==> config.mk <==
export PLATFORM = asap7
export DESIGN_NAME = adder_accum_seq
export DESIGN_NICKNAME = d
export VERILOG_FILES = /design/src/rtl/adder_accum_seq.sv
export SDC_FILE = /design/constraint.sdc
export NUM_CORES = 1
export LEC_CHECK = 0
export CAP_MARGIN = 20
export CORE_AREA = 1 1 5.3 8.6
export CORNER = BC
export CTS_BUF_LIST = BUFx2_ASAP7_75t_R BUFx4_ASAP7_75t_R BUFx8_ASAP7_75t_R
export CTS_CLUSTER_DIAMETER = 50
export CTS_CLUSTER_SIZE = 40
export DETAILED_ROUTE_END_ITERATION = 8
export DIE_AREA = 0 0 6.3 9.6
export DONT_BUFFER_PORTS = 1
export PLACE_DENSITY = 0.66
export SYNTH_ARGS = -nofsm -noshare
export SYNTH_HDL_FRONTEND = slang
export SYNTH_SLANG_ARGS = --single-unit
==> constraint.sdc <==
# times in ps, capacitances in fF
create_clock -name clk -period 180 [get_ports clk]
set_input_delay 36 -clock clk [delete_from_list [all_inputs] [get_ports clk]]
set_output_delay 36 -clock clk [all_outputs]
set_load 5 [all_outputs]
==> src/rtl/adder_accum_seq.sv <==
// Operand feeder and running-sum accumulator wrapped around an external 6-bit combinational adder.
// Optional saturation of the running sum: define ADDER_ACCUM_SAT_EN.
module adder_accum_seq #(
    parameter int unsigned MAX_TERMS = 8
) (
    input  logic       clk,
    input  logic       rst_n,
    input  logic       in_valid,
    output logic       in_ready,
    input  logic [5:0] in_data,
    input  logic       in_last,
    output logic [5:0] add_x,
    output logic [5:0] add_y,
    input  logic [5:0] add_s,
    input  logic       add_ov,
    output logic       res_valid,
    input  logic       res_ready,
    output logic [5:0] res_data,
    output logic       res_ovf,
    output logic       res_trunc
);

    localparam int unsigned DW = 6;
    localparam int unsigned CW = $clog2(MAX_TERMS + 1);

    typedef enum logic [1:0] {
        ACCEPT = 2'd0,
        ADD    = 2'd1,
        DONE   = 2'd2
    } state_t;

    state_t          state, state_next;
    logic [DW-1:0]   acc, acc_next;
    logic [DW-1:0]   op, op_next;
    logic [CW-1:0]   cnt, cnt_next;
    logic            ovf, ovf_next;
    logic            trunc, trunc_next;
    logic            last_q, last_next;

    // State and datapath registers; handshake flags registered from the next state
    always_ff @(posedge clk or negedge rst_n) begin
        if (!rst_n) begin
            state     <= ACCEPT;
            acc       <= '0;
            op        <= '0;
            cnt       <= '0;
            ovf       <= 1'b0;
            trunc     <= 1'b0;
            last_q    <= 1'b0;
            in_ready  <= 1'b1;
            res_valid <= 1'b0;
        end else begin
            state     <= state_next;
            acc       <= acc_next;
            op        <= op_next;
            cnt       <= cnt_next;
            ovf       <= ovf_next;
            trunc     <= trunc_next;
            last_q    <= last_next;
            in_ready  <= (state_next == ACCEPT);
            res_valid <= (state_next == DONE);
        end
    end

    // Next-state and datapath update
    always_comb begin
        state_next = state;
        acc_next   = acc;
        op_next    = op;
        cnt_next   = cnt;
        ovf_next   = ovf;
        trunc_next = trunc;
        last_next  = last_q;
        case (state)
            ACCEPT: begin
                if (in_valid && in_ready) begin
                    op_next    = in_data;
                    last_next  = in_last;
                    state_next = ADD;
                end
            end
            ADD: begin
`ifdef ADDER_ACCUM_SAT_EN
                acc_next = (add_ov || ovf) ? {DW{1'b1}} : add_s;
`else
                acc_next = add_s;
`endif
                ovf_next = ovf | add_ov;
                cnt_next = cnt + CW'(1);
                if (last_q) begin
                    state_next = DONE;
                end else if (cnt == CW'(MAX_TERMS - 1)) begin
                    trunc_next = 1'b1;
                    state_next = DONE;
                end else begin
                    state_next = ACCEPT;
                end
            end
            DONE: begin
                if (res_ready) begin
                    acc_next   = '0;
                    op_next    = '0;
                    cnt_next   = '0;
                    ovf_next   = 1'b0;
                    trunc_next = 1'b0;
                    state_next = ACCEPT;
                end
            end
            default: state_next = ACCEPT;
        endcase
    end

    assign add_x     = acc;
    assign add_y     = op;
    assign res_data  = acc;
    assign res_ovf   = ovf;
    assign res_trunc = trunc;

endmodule

**Word-level counts from Yosys, hierarchy flattened**

Cells that the tools add are included.

- $add $sub $neg: 1
- Multipliers: 0
- Divide/modulo/power cells: 0
- $lt $le $gt $ge: 0
- Eq/ne operators: 8
- Shifts and indexed selects: 0
- Mux-type cells: 16
- Bitwise logic cells: 1
- Reductions and logical operators: 9

Operator list:

| kind | count |
|---|---|
| one-hot mux 6 bit (2 select lines) | 2 |
| two-way mux 6 bit | 2 |
| two-way mux 2 bit | 4 |
| inequality test 2 bit, second input constant | 4 |
| one-hot mux 4 bit (2 select lines) | 1 |
| one-hot mux 2 bit (3 select lines) | 1 |
| adder 4 x 1 -> 4 bit, second input constant | 1 |
| equality test 2 bit, second input constant | 2 |
| equality test 4 x 3 -> 1 bit, second input constant | 1 |
| logical NOT 2 bit | 2 |
| two-way mux 4 bit | 1 |
| one-hot mux 1 bit (2 select lines) | 2 |
| AND reduction 2 bit | 2 |
| AND reduction 4 bit | 1 |
| nonzero test 2 bit | 2 |
| two-way mux 1 bit | 3 |
| AND reduction 3 bit | 1 |
| equality test 2 x 1 -> 1 bit, second input constant | 1 |
| logical AND 1 bit | 1 |
| OR 1 bit | 1 |

- Register bits: 23
- Latch bits: 0
- RAM bits: 0
- Memory bits (read-only): 0
- Input bits: 18
- Memories: 0

**Logic depth before layout (Yosys ltp)**

Gate-level depths: netlist (run 1).

- Word-level depth: 5
- Gate-level depth with buffers: 6

**Least setup slack after synthesis (run 1)**

OpenSTA, ideal clock, no wires.

- Path kind: register -> register
- From: reg state[0]
- To: reg res_valid
- Data arrival time: 131.6 ps
- Path slack: 33.8 ps
- Stages on the path, launching flop included: 5
- Period minus slack after synthesis: 146.2 ps
- Path through: DFFASRHQNx1 > INVx3 > AND4x2 > AO221x1 > BUFx6f

- Word-level cells in the longest chain between the ends: 3
- Elaborated cells between the ends (all ways): 7
- Classes of those cells: eq/ne: 3; mux: 3; reduce/logical: 1

Ends and longest elaborated chain:

| element | line | RTL |
|---|---|---|
| from (decl) | 32 | `state_t state, state_next;` |
| from (signal assigned) | 53 | `state <= state_next;` |
| equality test 2 bit (tied with other cells) | 74 | `case (state)` |
| one-hot mux 2 bit (3 select lines) * | 74 |  |
| via state_next[1] | 32 |  |
| equality test 2 bit * | 61 | `res_valid <= (state_next == DONE);` |
| to (signal assigned) | 61 |  |
| to (decl) | 16 | `output logic res_valid,` |

Mark *: on every way through the listed nets, which the timed path passes. The rest lies on a longest branch.
A chain may end at the register's enable or synchronous reset.

==> results of run 1 <==
==> stage by stage <==
stage | instance area (sq um) | worst slack, ps | hold slack (ps)
2_1_floorplan | 16.1 | 33.8 | 10.2
3_3_place_gp | 16.8 | 20.8 | 18.4
3_5_place_dp | 16.8 | 19.0 | 17.9
4_1_cts | 17.6 | 16.9 | 0.336
5_1_grt | 18.1 | 12.5 | 0.581
6_report | 18.1 | 15.8 | 1.87
==> flip-flops by register name, indices dropped and copies added, names as in the netlist <==
name       count
add_x          6
add_y          6
cnt            4
in_ready       1
last_q         1
res_ovf        1
res_trunc      1
res_valid      1
state          1
==> report_power, final <==
part           total [uW]  switching [uW]  internal (uW)  leakage (uW)
clock                 102            54.3           47.7      0.000283
combinational         493             315            178       0.00418
sequential            354            53.0            301       0.00252
==> routing by layer <==
metal  vias up  global-route usage, %  wire length [microns]  part of all wire (%)
M7           -                      0                      0                     0
M3          62                   11.4                    133                    51
M1         348                      -                      -                     -
M4          32                   2.44                     26                    10
M6           0                      0                      0                     0
M5           0                   3.46                     23                   8.8
M2         515                   8.40                     78                    30
==> layout make-up <==
type | instances | area [sq um]
Clock buffer | 4 | 0.394
Fill cell | 183 | 13.0
Inverter | 22 | 1.04
Multi-Input combinational cell | 44 | 4.77
Sequential cell | 22 | 8.34
Tap cell | 54 | 1.57
Tie cell | 22 | 0.962
Timing Repair Buffer | 14 | 1.04
==> final timing paths <==
path,endpoint,slack (ps),cells past startpoint
setup / recovery,add_y[1],16,3
hold / removal,last_q,2,1
setup reg to reg,add_y[1],16,3
hold reg to reg,res_trunc,54,1
max in group asynchronous,in_ready,136,1
min in group asynchronous,add_x[4],5,1
==> synth_stat cells (2+ instances only) <==
cell         instances  area share, %
AND2x2               2            1.2
AND3x1               5            2.9
AO21x1               8            4.6
AO21x2               2            1.3
AO22x1               2            1.7
AO22x2               4            3.8
AO32x1               2            1.5
BUFx2                6            2.9
BUFx6f               4            3.8
DFFASRHQNx1         22             55
INVx1               19            5.5
INVx3                2           0.96
NOR2x1               3            1.7
OA21x2               6            4.0
==> repair_timing <==
action                                 CTS  global route
setup buffers                            0             0
hold buffers                             6             7
endpoints found under the hold margin   27             7
==> worst reg2reg max path, delay by kind of cell (launching register included) <==
kind | cells | stage delay, ps
and+or+nand+nor | 2 | 70
AOI/OAI and AO/OA | 1 | 25
DFF | 1 | 68
==> cell families (layout without fill, tap and decap cells) <==
family / Yosys count / count (layout) / share of synthesized area, %
flops: 22 / 22 / 54.8
other cells: 1 / 22 / 0.288
xor+xnor: 1 / 1 / 1.05
compound gates: 25 / 25 / 18.0
simple gates: 18 / 18 / 12.3
buf+inv: 32 / 40 / 13.5
==> run metrics, run 1 <==
Routability Congestion=0.545; cells after synthesis=99; asr flop ratio synth=100%; Worst EP arrival=197 ps; Final Cycle Share=91.2%; Synthesis Warnings=1; Detail Route Antenna Nets=0; Starting Density=48.9%; Leak=0.00698 uW; die area=60.5 sq um; fraction of layout cells with a size suffix above 1=31.3%; PortBufs=0; largest net degree at the start of global routing=23; Rel. slew slack=77.6%; clk_skew=2.62 ps; crit end category=register; RSZ-0062 raised after global routing=no; fmax=6090 MHz; Slew Viols, Final=0; Layout Utilization=58.2%; final wirelength=261 microns; routed vias/inst=5.26; Longest Clk Path Bufs=2; Top Ports=40; crit path max fanout=9; VDD IR-drop max=0.0125 V; worst r2r src=res_valid; Critical Path, Cell by Cell=AND4x1 > NOR2x1 > AO22x1; total power=950 uW; Hold Crit Start=in_last; pwr dens=52400 nW/um^2; register area share after synthesis=54.8%; most frequent cells in the layout=22 x DFFASRHQNx1, 22 x TIEHIx1, 19 x INVx1; worst-skew pair later-pin latency=34 ps; H-tree depth=1; #FFs+latches synth=22; CTS Root Cell=BUFx2; HPWL after detailed placement=203 microns; Setup TNS=0 ps; DR vias=957; # DRC=0; Synth cell types=26; WP data required=212 ps; Syn Area/Cell=0.154 sq um; gr ovfl total=0; WS Path Type=reg2reg; Buf/Inv on CP=0; Main synth FF type=DFFASRHQNx1; Final #Nets=147; Final Hold Viols=0; Ant. Diodes=0; critical path's slowest cell=DFFASRHQNx1; worst-margin pin slew=71.7 ps; critical path's largest stage delay=68 ps; Cell Area, Synth=15.2 sq um; core box area=31.1 sq um; 1st-iter DRT viols=34; row count=27; Hold WC Path Type=in2reg; Area Growth Syn to Fin=19.1%; Finished Layout Cells=182; Resized Gates After CTS=0; Final Setup Violations=0; vias in the first global route=908; CTS tree=built; DIE HEIGHT=9.60 microns; CP Launch Type=register; Clock Sinks=22; max cap viols=0; clock-pin slew on the worst setup and hold paths=26 ps; fin crit period=164 ps; CP delay by family, top=simple AND/OR/NAND/NOR gates; First-pass DRT Iterations=4; first-pass GRT wire length=404 microns; Cells after DPL=165; chip width=6.30 microns; status=finished, final reports clean; GRT Resource Usage Total=5.26%; critical path launch point=res_valid; DR WL/cell=1.43 microns; Num CTS Buffers=3
(Power assumes the default switching activity.)
==> run 2, diff against run 1 <==
--- a/config.mk
+++ b/config.mk
@@ -6,15 +6,15 @@
 export NUM_CORES = 1
 export LEC_CHECK = 0
 export CAP_MARGIN = 20
-export CORE_AREA = 1 1 5.3 8.6
+export CORE_AREA = 1 1 6.2 6.4
 export CORNER = BC
 export CTS_BUF_LIST = BUFx2_ASAP7_75t_R BUFx4_ASAP7_75t_R BUFx8_ASAP7_75t_R
 export CTS_CLUSTER_DIAMETER = 50
 export CTS_CLUSTER_SIZE = 40
 export DETAILED_ROUTE_END_ITERATION = 8
-export DIE_AREA = 0 0 6.3 9.6
+export DIE_AREA = 0 0 7.2 7.4
 export DONT_BUFFER_PORTS = 1
-export PLACE_DENSITY = 0.66
+export PLACE_DENSITY = 0.75
 export SYNTH_ARGS = -nofsm -noshare
 export SYNTH_HDL_FRONTEND = slang
 export SYNTH_SLANG_ARGS = --single-unit
==> run 2 against run 1 <==
  * Utilization up 8.6 points
  * Clock-buffer cell count unchanged
  * Critical path depth fell by 1
  * Wire length is 5.4% lower
  * Setup slack lost 7.5 ps
  * Clock power is essentially flat
  * Via count is 1.0% lower
  * Combinational power increased by 1%
  * Die area down 12%
  * Largest power group unchanged
==> run metrics, run 2 (synthesized netlist as in run 1, its figures left out) <==
Setup TNS=0 ps (unchanged); pwr dens=54300 nW/um^2 (+3.5%); Top Ports=40 (unchanged); worst reg2reg setup slack=21 ps (+5 ps); fin crit period=172 ps (+7.49 ps); Clock Sinks=22 (unchanged); DR WL/cell=1.50 microns (+4.4%); Final Setup Violations=0 (unchanged); Hold Path Sink=add_x[2]; Routability Congestion=0.509 (-6.7%); hold depth=1 (unchanged); Starting Density=57.8% (+8.9 points); chip width=7.20 microns (+14%); Final Cycle Share=95.4% (+4.2 points); Final Hold Viols=0 (unchanged); row count=19 (-30%); CP Launch Type=register; HPWL after detailed placement=188 microns (-7.5%); worst r2r src=res_valid; max cap viols=0 (unchanged); Rel. slew slack=77.4% (-0.22 points); Worst EP arrival=136 ps (-61 ps); clk_skew=3.20 ps (+0.589 ps); CTS tree=built; most frequent cells in the layout=22 x DFFASRHQNx1, 22 x TIEHIx1, 19 x INVx1; final wirelength=247 microns (-5.4%); fmax=5830 MHz (-4.4%); PortBufs=0 (unchanged); hold_ws=2.24 ps (+0.371 ps); WS Path Type=reg2out; clock-pin slew on the worst setup and hold paths=27 ps (about the same); Reg2Reg Depth=3 (unchanged); worst-skew pair later-pin latency=35 ps (about the same); Hold Crit Start=add_s[2]; reg2reg end=add_y[4]; # DRC=0 (unchanged); GRT M3 Usage=13.3% (+1.8 points); crit end category=output port; VDD IR-drop max=0.0162 V (+30%); WP data required=144 ps (-68 ps); DIE HEIGHT=7.40 microns (-23%); M2 GRT Util=10.8% (+2.4 points); status=finished, final reports clean; Longest Clk Path Bufs=2 (unchanged); Slew Viols, Final=0 (unchanged); Area Growth Syn to Fin=15.6%; vias in the first global route=953 (+5.0%); Hold WC Path Type=in2reg; H-tree depth=1 (unchanged); die area=53.3 sq um (-12%); core box area=26.3 sq um (-15%); Detail Route Antenna Nets=0 (unchanged); Final #Nets=146 (-0.68%); first-pass GRT wire length=408 microns (+0.99%); routed vias/inst=5.74 (+9.2%); Leak=0.00698 uW (about the same); gr ovfl total=0 (unchanged); GR Util M4=3.59% (+1.1 points); DR vias=947 (-1.0%); Ant. Diodes=0 (unchanged); worst-margin pin slew=72.4 ps (+0.694 ps); crit path max fanout=9 (unchanged); 1st-iter DRT viols=42 (+24%); CTS Root Cell=BUFx2; fraction of layout cells with a size suffix above 1=30.7% (-0.54 points); largest net degree at the start of global routing=23 (unchanged); First-pass DRT Iterations=2 (-2); Num CTS Buffers=3 (unchanged); RSZ-0062 raised after global routing=no; busiest grt layer=M3; GRT Resource Usage Total=6.18% (+0.92 points)
[run 2: cell count changes in the layout (fill, tap and decap cells not counted)]
cell   before  now
BUFx2      16   14
BUFx3       1    2
[run 2: how the worst max path moves through the flow]
stage	from	endpoint	slack, ps	cells after the start
after floorplan	state[0]	res_valid	34	4
after global placement	state[0]	add_x[3]	30	4
after detailed placement	res_valid	add_y[0]	27	3
after CTS	res_valid	res_valid	8	2
after global routing	res_valid	res_valid	3	2
final	res_valid	res_valid	8	2
[run 2: worst max-delay path, cell delays in order (launching register included)]
cell and delay [ps]:
DFFASRHQNx1 68, INVx3 14, BUFx3 19
[run 2: area by class of cell]
| cell class | count | area (sq um) |
|---|---|---|
| repair buffers | 13 | 0.977 |
| tie cells | 22 | 0.962 |
| flip-flops and latches | 22 | 8.34 |
| fillers | 138 | 8.73 |
| clock buffers | 4 | 0.394 |
| well taps | 38 | 1.11 |
| multi-input cells | 44 | 4.77 |
| inverters | 22 | 1.04 |
[run 2: timing repair]
action                     CTS  global route
hold buffers                 5             6
gates resized for setup      0             0
setup endpoints to repair    0             0
hold endpoints to repair    26             6
setup buffers                0             0
[run 2: routing by layer]
layer	vias up	routed length [microns]
M1	346	-
M2	504	81
M3	69	121
M4	28	29
M5	0	15
M6	0	0
M7	-	0
[run 2: report_power, final]
part	internal (uW)	switching [uW]	leakage (uW)	total, uW
combinational	182	316	0.00418	498
clock	47.7	53.6	0.000283	101
sequential	301	54.0	0.00252	355
total	531	424	0.00698	955
[run 2: per-stage QoR]
stage	cell area, sq um	instances	setup slack (ps)	utilization [%]	power [uW]
floorplan	16.1	120	33.8	-	868
global placement	16.4	150	29.5	62.3	846
detailed placement	16.4	150	27.0	62.3	852
CTS	17.1	159	7.69	65.2	956
global route	17.6	165	2.63	66.8	983
finish	17.6	165	8.34	66.8	955
